`config.mk`:
```
export PLATFORM = ihp-sg13g2
export DESIGN_NAME = time_counter
export DESIGN_NICKNAME = d
export VERILOG_FILES = /design/src/rtl/time_counter_pkg.sv /design/src/rtl/bcd_counter.sv /design/src/rtl/time_counter.sv
export SDC_FILE = /design/constraint.sdc
export NUM_CORES = 1
export LEC_CHECK = 0
export BUFFER_PORTS_ARGS = -buffer_cell sg13g2_buf_2
export CAP_MARGIN = 15
export CORE_ASPECT_RATIO = 1.75
export CORE_MARGIN = 20
export CORE_UTILIZATION = 47
export CTS_BUF_LIST = sg13g2_buf_8
export DETAILED_ROUTE_END_ITERATION = 10
export GPL_TIMING_DRIVEN = 0
export PLACE_DENSITY_LB_ADDON = 0.2
export SLEW_MARGIN = 20
export SYNTH_ARGS = -nofsm -noshare
export SYNTH_HDL_FRONTEND = slang
export SYNTH_SLANG_ARGS = --single-unit
```
`constraint.sdc`:
```
create_clock -name clk -period 3.2 [get_ports clk]
set_clock_uncertainty 0.2 [all_clocks]
set_input_delay 0.32 -clock clk [delete_from_list [all_inputs] [get_ports clk]]
set_output_delay 0.32 -clock clk [all_outputs]
set_load 0.02 [all_outputs]
```
`src/rtl/time_counter_pkg.sv`:
```
// Shared definitions for the time_counter block: mode encoding, BCD field
// limits and the per-mode blink masks.
package time_counter_pkg;

    typedef enum logic [1:0] {
        MODE_RUN      = 2'd0,
        MODE_SET_HOUR = 2'd1,
        MODE_SET_MIN  = 2'd2,
        MODE_SET_SEC  = 2'd3
    } mode_t;

    // Two-digit BCD limits, written as {tens, ones}.
    localparam logic [7:0] BCD_MAX_59 = 8'h59;
    localparam logic [7:0] BCD_MAX_23 = 8'h23;
    localparam logic [7:0] BCD_MAX_12 = 8'h12;
    localparam logic [7:0] BCD_ZERO   = 8'h00;
    localparam logic [7:0] BCD_ONE    = 8'h01;
    localparam logic [7:0] BCD_ELEVEN = 8'h11;

    // Blink masks; bit 5 = hour_tens ... bit 0 = sec_ones.
    localparam logic [5:0] FLASH_RUN  = 6'b000000;
    localparam logic [5:0] FLASH_HOUR = 6'b110000;
    localparam logic [5:0] FLASH_MIN  = 6'b001100;
    localparam logic [5:0] FLASH_SEC  = 6'b000011;

    function automatic logic [5:0] flash_for(input mode_t m);
        case (m)
            MODE_SET_HOUR: flash_for = FLASH_HOUR;
            MODE_SET_MIN:  flash_for = FLASH_MIN;
            MODE_SET_SEC:  flash_for = FLASH_SEC;
            default:       flash_for = FLASH_RUN;
        endcase
    endfunction

endpackage

```
`src/rtl/bcd_counter.sv`:
```
// Two-digit BCD field counter. Counts MIN..MAX and wraps MAX -> MIN.
// carry is a combinational pulse: inc while the field sits at MAX.
// clear reloads the reset value synchronously.
module bcd_counter #(
    parameter logic [7:0] MAX     = 8'h59,
    parameter logic [7:0] MIN     = 8'h00,
    parameter logic [7:0] RST_VAL = 8'h00
) (
    input  logic       clk,
    input  logic       rst,
    input  logic       inc,
    input  logic       clear,
    output logic [3:0] tens,
    output logic [3:0] ones,
    output logic       carry
);

    logic at_max;

    assign at_max = ({tens, ones} == MAX);
    assign carry  = inc & at_max;

    // Field register: wrap at the limit, otherwise BCD ripple from ones to tens.
    always_ff @(posedge clk or negedge rst) begin
        if (!rst) begin
            tens <= RST_VAL[7:4];
            ones <= RST_VAL[3:0];
        end else if (clear) begin
            tens <= RST_VAL[7:4];
            ones <= RST_VAL[3:0];
        end else if (inc) begin
            if (at_max) begin
                tens <= MIN[7:4];
                ones <= MIN[3:0];
            end else if (ones == 4'd9) begin
                ones <= 4'd0;
                tens <= tens + 4'd1;
            end else begin
                ones <= ones + 4'd1;
            end
        end
    end

endmodule

```
`src/rtl/time_counter.sv`:
```
// time_counter: 1 Hz prescaler, HH:MM:SS in BCD and a set-mode FSM.
// Optional feature: define TIME_COUNTER_12H_EN for a 12-hour clock with pm flag;
// default build is a 24-hour clock with pm tied low.
// Key strobes are single-cycle pulses; key_mode takes priority over key_inc.
module time_counter
    import time_counter_pkg::*;
#(
    parameter int CLK_FREQ = 50_000_000
) (
    input  logic       clk,
    input  logic       rst,
    input  logic       key_mode,
    input  logic       key_inc,
    output logic [3:0] hour_tens,
    output logic [3:0] hour_ones,
    output logic [3:0] min_tens,
    output logic [3:0] min_ones,
    output logic [3:0] sec_tens,
    output logic [3:0] sec_ones,
    output logic [5:0] flash_sel,
    output logic       sec_tick,
    output logic       pm,
    output mode_t      mode_dbg
);

    localparam int PW = (CLK_FREQ > 1) ? $clog2(CLK_FREQ) : 1;
    localparam logic [PW-1:0] PRESC_TC = PW'(CLK_FREQ - 1);

`ifdef TIME_COUNTER_12H_EN
    localparam logic [7:0] HOUR_MAX = BCD_MAX_12;
    localparam logic [7:0] HOUR_MIN = BCD_ONE;
    localparam logic [7:0] HOUR_RST = BCD_MAX_12;
`else
    localparam logic [7:0] HOUR_MAX = BCD_MAX_23;
    localparam logic [7:0] HOUR_MIN = BCD_ZERO;
    localparam logic [7:0] HOUR_RST = BCD_ZERO;
`endif

    mode_t         mode, mode_next;
    logic [PW-1:0] presc;
    logic          tc;
    logic          inc_ok;
    logic          sec_inc, min_inc, hour_inc;
    logic          sec_carry, min_carry, hour_carry;

    assign tc     = (mode == MODE_RUN) && (presc == PRESC_TC);
    assign inc_ok = key_inc & ~key_mode;

    // Ticks ripple only in RUN; in SET modes tc is low so no carry leaks.
    assign sec_inc  = tc | (inc_ok && mode == MODE_SET_SEC);
    assign min_inc  = (tc & sec_carry) | (inc_ok && mode == MODE_SET_MIN);
    assign hour_inc = (tc & sec_carry & min_carry) | (inc_ok && mode == MODE_SET_HOUR);

    // Mode state register.
    always_ff @(posedge clk or negedge rst) begin
        if (!rst) mode <= MODE_RUN;
        else      mode <= mode_next;
    end

    // Mode next-state and blink mask.
    always_comb begin
        mode_next = mode;
        flash_sel = flash_for(mode);
        if (key_mode) begin
            case (mode)
                MODE_RUN:      mode_next = MODE_SET_HOUR;
                MODE_SET_HOUR: mode_next = MODE_SET_MIN;
                MODE_SET_MIN:  mode_next = MODE_SET_SEC;
                default:       mode_next = MODE_RUN;
            endcase
        end
    end

    assign mode_dbg = mode;

    // Prescaler: counts only in RUN, held at 0 while setting so RUN restarts a full second.
    always_ff @(posedge clk or negedge rst) begin
        if (!rst)                  presc <= '0;
        else if (mode != MODE_RUN) presc <= '0;
        else if (tc)               presc <= '0;
        else                       presc <= presc + PW'(1);
    end

    // One-cycle pulse aligned with the freshly updated digits.
    always_ff @(posedge clk or negedge rst) begin
        if (!rst) sec_tick <= 1'b0;
        else      sec_tick <= tc;
    end

    bcd_counter #(.MAX(BCD_MAX_59), .MIN(BCD_ZERO), .RST_VAL(BCD_ZERO)) u_sec (
        .clk   (clk),
        .rst   (rst),
        .inc   (sec_inc),
        .clear (1'b0),
        .tens  (sec_tens),
        .ones  (sec_ones),
        .carry (sec_carry)
    );

    bcd_counter #(.MAX(BCD_MAX_59), .MIN(BCD_ZERO), .RST_VAL(BCD_ZERO)) u_min (
        .clk   (clk),
        .rst   (rst),
        .inc   (min_inc),
        .clear (1'b0),
        .tens  (min_tens),
        .ones  (min_ones),
        .carry (min_carry)
    );

    bcd_counter #(.MAX(HOUR_MAX), .MIN(HOUR_MIN), .RST_VAL(HOUR_RST)) u_hour (
        .clk   (clk),
        .rst   (rst),
        .inc   (hour_inc),
        .clear (1'b0),
        .tens  (hour_tens),
        .ones  (hour_ones),
        .carry (hour_carry)
    );

`ifdef TIME_COUNTER_12H_EN
    logic hour_run_inc;
    assign hour_run_inc = tc & sec_carry & min_carry;

    // pm flips only when running time crosses 11:59:59 -> 12:00:00.
    always_ff @(posedge clk or negedge rst) begin
        if (!rst)
            pm <= 1'b0;
        else if (hour_run_inc && {hour_tens, hour_ones} == BCD_ELEVEN)
            pm <= ~pm;
    end
`else
    assign pm = 1'b0;
`endif

    // The hour field has nothing to carry into.
    logic unused_carry;
    assign unused_carry = hour_carry;

endmodule

```
==> results of run 1 <==
final timing paths:
path                                      startpoint                    endpoint  slack, ps  cells after the start
setup reg to reg             mode_dbg[0]$_DFFE_PN0P_  u_hour.tens[3]$_DFFE_PN0P_       1070                      9
hold reg to reg            u_min.tens[3]$_DFFE_PN0P_   u_min.tens[3]$_DFFE_PN0P_        100                      1
max in group asynchronous                        rst     mode_dbg[1]$_DFFE_PN0P_       1970                      4
setup / recovery             mode_dbg[0]$_DFFE_PN0P_  u_hour.tens[3]$_DFFE_PN0P_       1070                      9
min in group asynchronous                        rst   u_sec.ones[3]$_DFFE_PN0P_        250                      2
hold / removal                              key_mode     mode_dbg[0]$_DFFE_PN0P_        100                      2
cells by family after synthesis:
group	count (synthesis)	synth area share
other	1	0.00149
muxes	3	0.0115
and+or+nand+nor	144	0.274
AOI/OAI and AO/OA	23	0.0438
buffers and inverters	18	0.0304
xor gates and xnor gates	36	0.107
DFF	53	0.531
critical path: cells and delay by family, from the launching register on:
family,cells,cell delay (ps)
AO/OA/AOI/OAI,1,230
flip-flops,1,240
XOR/XNOR,1,130
buffers and inverters,3,420
AND/OR/NAND/NOR,4,780
flip-flops by register name, indices dropped and copies added (netlist names):
signal       count
presc           26
u_min.tens       4
u_hour.tens      4
mode_dbg         2
u_hour.ones      4
sec_tick         1
u_min.ones       4
u_sec.tens       4
u_sec.ones       4
stage by stage:
stage | util | hold slack, ps | setup WS [ps] | instances | power [mW]
after floorplan | - | 80.9 | 1500 | 278 | 1.43
after global placement | 0.528 | 86.6 | 1300 | 314 | 1.62
after detailed placement | 0.538 | 97.2 | 1070 | 327 | 1.64
after CTS | 0.561 | 90.0 | 1060 | 339 | 2.01
after global routing | 0.561 | 88.1 | 901 | 339 | 2.08
final | 0.561 | 98.4 | 1070 | 339 | 1.99
routing by layer:
metal,track usage,share of wire
Metal2,0.172,0.61
Metal3,0.0746,0.38
Metal5,0,0
Metal4,0,0.013
cells in the mapped netlist:
cell type	n	area [µm²]
nor2b_1	11	99.8
and4_1	7	102
nand2b_1	10	90.7
nor4_2	3	65.3
nor4_1	6	65.3
buf_2	1	9.07
dfrbpq_1	53	2600
tielo	1	7.26
xor2_1	15	218
and2_1	7	63.5
nand4_1	12	131
nand2_1	21	152
a22oi_1	1	10.8
or2_1	2	18.1
a21oi_1	10	90.7
mux2_2	1	20.0
buf_8	1	23.6
a21o_1	1	12.7
o21ai_1	11	99.8
nor2_1	39	283
xnor2_1	21	305
and2_2	1	10.9
nor3_1	4	36.3
buf_4	2	29.0
inv_1	8	43.5
or4_1	1	14.5
or3_2	1	14.5
mux2_1	2	36.3
and3_1	3	38.1
nand3b_1	3	38.1
nand3_1	13	118
buf_1	6	43.5
cell type report:
class / instances / area [µm²]
sequential: 53 / 2600
tie: 1 / 7.26
fill: 538 / 4330
buffer: 10 / 105
inverter: 8 / 43.5
timing repair buffer: 49 / 421
multi-input combinational: 206 / 2130
clock buffer: 9 / 212
clock inverter: 3 / 16.3
cells in the final DEF, fill, tap and decap left out, types with 6 or more instances in the layout:
cell,netlist,layout
a21oi_1,10,10
and2_1,7,7
and4_1,7,7
buf_1,6,19
buf_2,1,37
buf_8,1,10
dfrbpq_1,53,53
inv_1,8,11
nand2_1,21,21
nand2b_1,10,10
nand3_1,13,13
nand4_1,12,12
nor2_1,39,39
nor2b_1,11,11
nor4_1,6,6
o21ai_1,11,11
xnor2_1,21,21
xor2_1,15,15
power groups by stage:
stage                     Sequential (mW)  Combinational, mW  Clock, mW
after floorplan                      1.21              0.224          0
after global placement               1.17              0.449          0
after detailed placement             1.17              0.470          0
after CTS                            1.16              0.473      0.379
after global routing                 1.17              0.514      0.401
final                                1.15              0.464      0.370
==> impl_metrics.ini, run 1 <==
[clocking]
hold_buffers = 0
clk_pin_slew_ps = 30
clock_latency_ps = 180
cts_root_buf = buf_8
h-tree-depth = 3
cts_made_buffers = 9
cts_resized = 0
clk_path_buf_depth = 2
postCtsSetupRepairBufs = 0
cts.sinks = 53
cts_tree = done

[placement]
place_area_um2 = 5310
globalplace.congestion = 0.511
portBuffers = 36
dp_hpwl_mm = 6.32

[drt]
wl_mm = 8.16
drt-metal2-wl_mm = 4.99
firstDrtPassIters = 4
drt_drc_violations_left = 0
wl_metal3_mm = 3.06
vias_per_cell = 6.07
wl_per_cell_um = 24.1
drt_iter0_drc = 119
postRouteAntennaNets = 0
vias = 2057
wl_metal4_um = 106

[synth]
synth.distinct_cells = 32
postSynthCellCount = 278
yosysSeqAreaShare = 0.531
synth-seq-cells = 53
synth_fp_nets = 282
syn_area_um2 = 4890
yosys_warnings = 1
syn_avg_cell_area_um2 = 17.6

[floorplanning]
core_um2 = 9870
io_pins = 38
die_h_um = 175
die_w_um = 117
nWellTaps = 0
rows = 34
die_area_um2 = 20500
initial_core_util = 0.495

[power_and_ir_drop]
swShare = 0.265
p_sw_mw = 0.528
internal_power_mw = 1.46
power_frac_comb = 0.233
peakVddDrop_mv = 2.08
power-per-cell-area_nw_per_um2 = 359
power_frac_seq = 0.581
power_leakage_nw = 299
clockPowerShare = 0.186

[sta]
worst_pin_slew_ps = 362
rsz0062_at_grt = false
tns_ps = 0
drv_slew = 0
fanout_violations = 0
min_period_over_period = 0.667
relSlewSlack = 0.856
setup_violations = 0
timing.fmax_mhz = 468
post-route-min-period_ps = 2130
hold_viol = 0

[global_routing]
antenna_found_initial = 0
grt_pass1_wl_mm = 13.3
grt_pass1_vias = 2033
grt.overflow.total = 0
grtUsageTotal = 0.0586
grt_max_degree = 9

[cells_and_area]
antennaDiodeCount = 0
post_route_cells_drive_above_1_share = 0.162
design_area_um2 = 5540
nNetsFinal = 342
area_delta_synth_final_pct = 13.3

[run]
cap_violations = 0

[critical_path]
critical_path.max_stage_delay_ps = 320
crit_path_end_kind = register
path_cells = or2_1 -> buf_2 -> nor4_2 -> nand4_1 -> o21ai_1 -> buf_4 -> buf_1 -> nand4_1 -> xnor2_1
crit_type = register to register
crit_fanout = 8
worstPathArrival_ps = 1980
worstPathRequired_ps = 3050
crit_top_cell = nand4_1
cp-start-kind = register
slowest_stage = nand4_1

[status]
outcome = completed

[hold_path]
hold_class = input port to register
Note: power is estimated with default switching activity, not from simulation.
==> inputs of run 2 (changes only) <==
==> constraint.sdc (replaced) <==
create_clock -name clk -period 1.77 [get_ports clk]
set_clock_uncertainty 0.2 [all_clocks]
set_input_delay 0.177 -clock clk [delete_from_list [all_inputs] [get_ports clk]]
set_output_delay 0.177 -clock clk [all_outputs]
set_load 0.02 [all_outputs]
==> run 2 against run 1 <==
Global-route usage grew 0.25 points. Die area unchanged. Combinational power is 100% higher. First-iteration DRC count up 20%. Wire length grew 8.6%. Count of clock-buffer cells in the layout is the same. Critical endpoint is now u_hour.ones[2]$_DFFE_PN0P_. Largest cell class unchanged.
==> impl_metrics.ini, run 2 (synthesized netlist as in run 1, its figures left out) <==
[status]
outcome = completed

[drt]
vias = 2197
drt_drc_violations_left = 0
firstDrtPassIters = 4
postRouteAntennaNets = 0
wl_mm = 8.85
wl_per_cell_um = 23.7
vias_per_cell = 5.89
wl_metal3_mm = 3.27
top_layer_used = Metal4
drt-metal2-wl_mm = 5.44
drt_iter0_drc = 143
wl_metal4_um = 146

[cells_and_area]
final_cells = 373
nNetsFinal = 376
antennaDiodeCount = 0
largest_register = presc
post_route_cells_drive_above_1_share = 0.217
area_delta_synth_final_pct = 19.9
final_common_cell = buf_1
final_util = 0.594
fill_cells = 525
final_cell_mix = buf_1 (51), nor2_1 (39), buf_2 (38)
largest_reg_flops = 26

[floorplanning]
die_area_um2 = 20500
rows = 34
die_h_um = 175
core_um2 = 9870
initial_core_util = 0.495
die_w_um = 117
io_pins = 38
nWellTaps = 0

[global_routing]
grt_pass1_wl_mm = 13.8
grtUsageTotal = 0.0610
grt_pass1_vias = 2107
antenna_found_initial = 0
grt.overflow.total = 0
grt_max_degree = 9

[clocking]
h-tree-depth = 3
clk_path_buf_depth = 2
clock_latency_ps = 170
clk_pin_slew_ps = 30
cts_made_buffers = 9
cts_tree = done
cts.sinks = 53
cts_root_buf = buf_8

[hold_path]
hold_class = input port to asynchronous set/reset pin

[placement]
globalplace.congestion = 0.511
place_inst = 327
portBuffers = 36
dp_hpwl_mm = 6.32

[sta]
worst_pin_slew_ps = 268
timing.fmax_mhz = 568
hold_viol = 0
tns_ps = 0
min_period_over_period = 0.995
post-route-min-period_ps = 1760
setup_violations = 0
fanout_violations = 0
rsz0062_at_grt = true
relSlewSlack = 0.893
hold_ws_ps = 101
drv_slew = 0

[power_and_ir_drop]
clockPowerShare = 0.182
power_frac_comb = 0.254
peakVddDrop_mv = 2.04
swShare = 0.268
power_frac_seq = 0.564
internal_power_mw = 2.70
power-per-cell-area_nw_per_um2 = 631
p_sw_mw = 0.992
power_leakage_nw = 282

[critical_path]
crit_path_end_kind = register
crit_fanout = 4
worstPathRequired_ps = 1630
worstPathArrival_ps = 1620
cp-start-kind = register
crit_type = register to register

[run]
cap_violations = 0
-- run 2: critical path, cell delays in order, from the launching register on --
cell	delay (ps)
dfrbpq_2	200
nand4_1	180
nor2_1	120
nand4_1	180
o21ai_1	180
buf_1	100
buf_1	70
buf_1	70
buf_1	60
buf_1	80
nand2_2	60
mux2_1	140
-- run 2: area by class of cell --
| cell class | instances | area (µm²) | area share |
|---|---|---|---|
| multi-input combinational | 206 | 2170 | 0.370 |
| timing repair buffer | 86 | 726 | 0.124 |
| clock inverter | 3 | 16.3 | 0.00279 |
| buffer | 7 | 58.1 | 0.00991 |
| tie | 1 | 7.26 | 0.00124 |
| sequential | 53 | 2630 | 0.448 |
| inverter | 8 | 43.5 | 0.00743 |
| clock buffer | 9 | 212 | 0.0362 |
-- run 2: what timing repair did --
| action | in CTS | in global routing |
|---|---|---|
| hold buffers | 1 | 0 |
| endpoints found under the hold margin | 2 | 0 |
| gates resized for setup | 10 | 20 |
| setup buffers | 17 | 21 |
| pin swaps | 8 | 17 |
| endpoints found under the setup margin | 19 | 25 |
-- run 2: metrics by stage --
step / instance area [µm²] / total power, mW / setup slack, ps
2_1_floorplan: 4890 / 2.59 / 65.8
3_3_place_gp: 5210 / 2.92 / -133
3_5_place_dp: 5310 / 2.96 / -364
4_1_cts: 5690 / 3.66 / 2.55
5_1_grt: 5860 / 3.87 / -96.5
6_report: 5860 / 3.70 / 9.40
-- run 2: path summary, 6_finish.rpt --
kind                                                   end  depth (start not counted)  slack [ps]                       from
worst max register to register  u_hour.ones[2]$_DFFE_PN0P_                         11           9        presc[14]$_DFF_PN0_
min in group clk                 u_min.tens[3]$_DFFE_PN0P_                          1         110  u_min.tens[3]$_DFFE_PN0P_
worst max-delay path            u_hour.ones[2]$_DFFE_PN0P_                         11           9        presc[14]$_DFF_PN0_
worst min-delay path             u_sec.ones[3]$_DFFE_PN0P_                          2         100                        rst
max in group asynchronous          mode_dbg[1]$_DFFE_PN0P_                          4         700                        rst
worst min register to register   u_min.tens[3]$_DFFE_PN0P_                          1         110  u_min.tens[3]$_DFFE_PN0P_
-- run 2: routing by layer --
| layer | global-route usage | vias to the layer above |
|---|---|---|
| Metal1 | - | 1177 |
| Metal5 | 0 | - |
| Metal3 | 0.0764 | 32 |
| Metal4 | 0 | 0 |
| Metal2 | 0.182 | 988 |
-- run 2: power groups by stage --
| stage | combinational, mW | clock (mW) | sequential, mW |
|---|---|---|---|
| floorplan | 0.405 | 0 | 2.18 |
| global placement | 0.812 | 0 | 2.11 |
| detailed placement | 0.850 | 0 | 2.11 |
| CTS | 0.883 | 0.686 | 2.09 |
| global route | 1.04 | 0.725 | 2.10 |
| finish | 0.940 | 0.674 | 2.08 |
==> inputs of run 3 (changes only) <==
--- a/config.mk
+++ b/config.mk
@@ -5,15 +5,17 @@
 export SDC_FILE = /design/constraint.sdc
 export NUM_CORES = 1
 export LEC_CHECK = 0
+export ABC_AREA = 1
 export BUFFER_PORTS_ARGS = -buffer_cell sg13g2_buf_2
 export CAP_MARGIN = 15
 export CORE_ASPECT_RATIO = 1.75
 export CORE_MARGIN = 20
-export CORE_UTILIZATION = 47
+export CORE_UTILIZATION = 40
 export CTS_BUF_LIST = sg13g2_buf_8
 export DETAILED_ROUTE_END_ITERATION = 10
 export GPL_TIMING_DRIVEN = 0
 export PLACE_DENSITY_LB_ADDON = 0.2
+export REMOVE_ABC_BUFFERS = 1
 export SLEW_MARGIN = 20
 export SYNTH_ARGS = -nofsm -noshare
 export SYNTH_HDL_FRONTEND = slang
==> run 3 against run 2 <==
The flow now finishes with violations (negative setup slack). Register-to-register slack got worse by 50 ps. Die area up 7.7%. Synthesized cell count grew 5.0%. Combinational power is 24% lower. Utilization shrank 7.5 points. Non-clock buffer count decreased by 2. Design area fell by 2.9%. Total power fell by 7.6%. Wire length decreased by 5.5%. First-iteration DRC count down 12%. Global-route usage shrank 0.51 points.
==> impl_metrics.ini, run 3 <==
[status]
outcome = finished, violations left
failed_checks = negative setup slack

[clocking]
clk_pin_slew_ps = 30
h-tree-depth = 3
clock_latency_ps = 170
cts_made_buffers = 9
cts.sinks = 53
clk_path_buf_depth = 2
cts_tree = done
cts_root_buf = buf_8

[synth]
yosysSeqAreaShare = 0.564
postSynthCellCount = 292
yosys-top-cells-count = dfrbpq_1 (53), inv_1 (51), nor2_1 (36), nor3_1 (31), nand2_1 (29)
netlist_top_cells_area = dfrbpq_1 (56%), nor3_1 (6.1%), inv_1 (6.0%), nor2_1 (5.7%), nand2_1 (4.6%)
synth.distinct_cells = 22
synth-seq-cells = 53
ys.flop_type = dfrbpq_1
synth_top_area_share = 0.564
yosysMostFrequentCell = dfrbpq_1
syn_avg_cell_area_um2 = 15.8
yosys_warnings = 1
syn_area_um2 = 4610
synth_area_leader_cell = dfrbpq_1

[run]
cap_violations = 0

[cells_and_area]
area_delta_synth_final_pct = 23.5
final_util = 0.519
largest_reg_flops = 26
largest_register = presc
post_route_cells_drive_above_1_share = 0.226
final_cell_mix = inv_1 (51), dfrbpq_1 (51), buf_2 (44), buf_1 (44), nor2_1 (30)
nNetsFinal = 393
antennaDiodeCount = 0
design_area_um2 = 5690

[floorplanning]
nWellTaps = 0
die_h_um = 182
io_pins = 38
initial_core_util = 0.420
die_w_um = 121
die_area_um2 = 22000
rows = 36
core_um2 = 11000

[sta]
setup_slack_ps = -37.4
fanout_violations = 0
worst_pin_slew_ps = 263
setup_violations = 3
min_period_over_period = 1.02
relSlewSlack = 0.895
rsz0062_at_grt = true
drv_slew = 0
post-route-min-period_ps = 1810
timing.fmax_mhz = 553
hold_viol = 0

[critical_path]
crit_fanout = 6
worstPathArrival_ps = 1670
critical_path.max_stage_delay_ps = 190
crit_family = simple AND/OR/NAND/NOR gates
crit_path_end_kind = register
cp.buffers_inverters = 3
cp-start-kind = register
path_cells = nand2_2 -> nor3_2 -> nand4_1 -> buf_1 -> nor3_2 -> nand3_1 -> nor3_2 -> nand3_1 -> buf_2 -> nor3_2 -> buf_8 -> nand2_1 -> nor2b_1
crit_type = register to register
worstPathRequired_ps = 1630
slowest_stage = dfrbpq_2
crit_top_cell = nor3_2

[global_routing]
grt.overflow.total = 0
grtUsageTotal = 0.0559
grt_pass1_vias = 2246
grt_max_degree = 9
grt_pass1_wl_mm = 13.7
antenna_found_initial = 0

[placement]
portBuffers = 36
pre_cts_slack_ps = -398
globalplace.congestion = 0.540
dp_hpwl_mm = 6.13
place_area_um2 = 4980

[drt]
vias_per_cell = 5.55
vias = 2166
postRouteAntennaNets = 0
firstDrtPassIters = 4
drt_drc_violations_left = 0
wl_metal3_mm = 3.19
wl_per_cell_um = 21.4
wl_metal4_um = 359
drt_iter0_drc = 126
drt-metal2-wl_mm = 4.81
wl_mm = 8.37

[power_and_ir_drop]
power-per-cell-area_nw_per_um2 = 600
peakVddDrop_mv = 4.25
power_leakage_nw = 357
power_mw = 3.42

[hold_path]
hold_class = register to register
run 3: layout make-up:
type                            instances  area, µm²
Tie cell                                1       7.26
Inverter                               51        283
Multi-Input combinational cell        182       1790
Fill cell                             636       5280
Sequential cell                        53       2600
Clock buffer                            9        212
Timing Repair Buffer                   91        782
Clock inverter                          3       16.3
run 3: cell families (layout without fill, tap and decap cells):
logic type             after synthesis  after routing  share of synthesized area
other                                1              1                    0.00158
flip-flops                          53             53                      0.564
AO/OA/AOI/OAI                       23             23                     0.0469
XOR/XNOR                            16             16                     0.0504
AND/OR/NAND/NOR                    143            143                      0.269
buffers and inverters               56            154                     0.0681
run 3: final timing paths:
kind / start / endpoint / slack, ps / cells after the start
max: presc[1]$_DFF_PN0_ / presc[21]$_DFF_PN0_ / -40 / 13
min: u_hour.tens[3]$_DFFE_PN0P_ / u_hour.tens[3]$_DFFE_PN0P_ / 100 / 1
max reg2reg: presc[1]$_DFF_PN0_ / presc[21]$_DFF_PN0_ / -40 / 13
min reg2reg: u_hour.tens[3]$_DFFE_PN0P_ / u_hour.tens[3]$_DFFE_PN0P_ / 100 / 1
max in group asynchronous: rst / u_hour.ones[1]$_DFFE_PN0P_ / 710 / 4
min in group asynchronous: rst / presc[24]$_DFF_PN0_ / 280 / 3
run 3: power breakdown:
part | switching, mW | internal [mW]
Clock | 0.285 | 0.379
Sequential | 0.140 | 1.90
Combinational | 0.439 | 0.273
run 3: metal layers:
layer   vias to the layer above  GRT usage  part of all wire
Metal5                        -          0                 0
Metal4                        0    0.00272             0.043
Metal3                       53     0.0771              0.38
Metal2                      924      0.152              0.58
Metal1                     1189          -                 -
run 3: repair_timing:
action                                 in CTS  in global routing
pin swaps                                  19                 20
setup endpoints to repair                  30                 37
hold buffers                                1                  0
endpoints found under the hold margin       2                  0
gates resized for setup                    24                 15
setup buffers                              51                 11
run 3: metrics by stage:
step / instances / setup TNS [ps] / hold slack (ps)
3_3_place_gp: 323 / -6030 / 70.0
4_1_cts: 396 / -789 / 96.1
2_1_floorplan: 287 / -91.9 / 50.2
5_1_grt: 390 / -2220 / 111
6_report: 390 / -105 / 97.7
3_5_place_dp: 335 / -4790 / 79.6
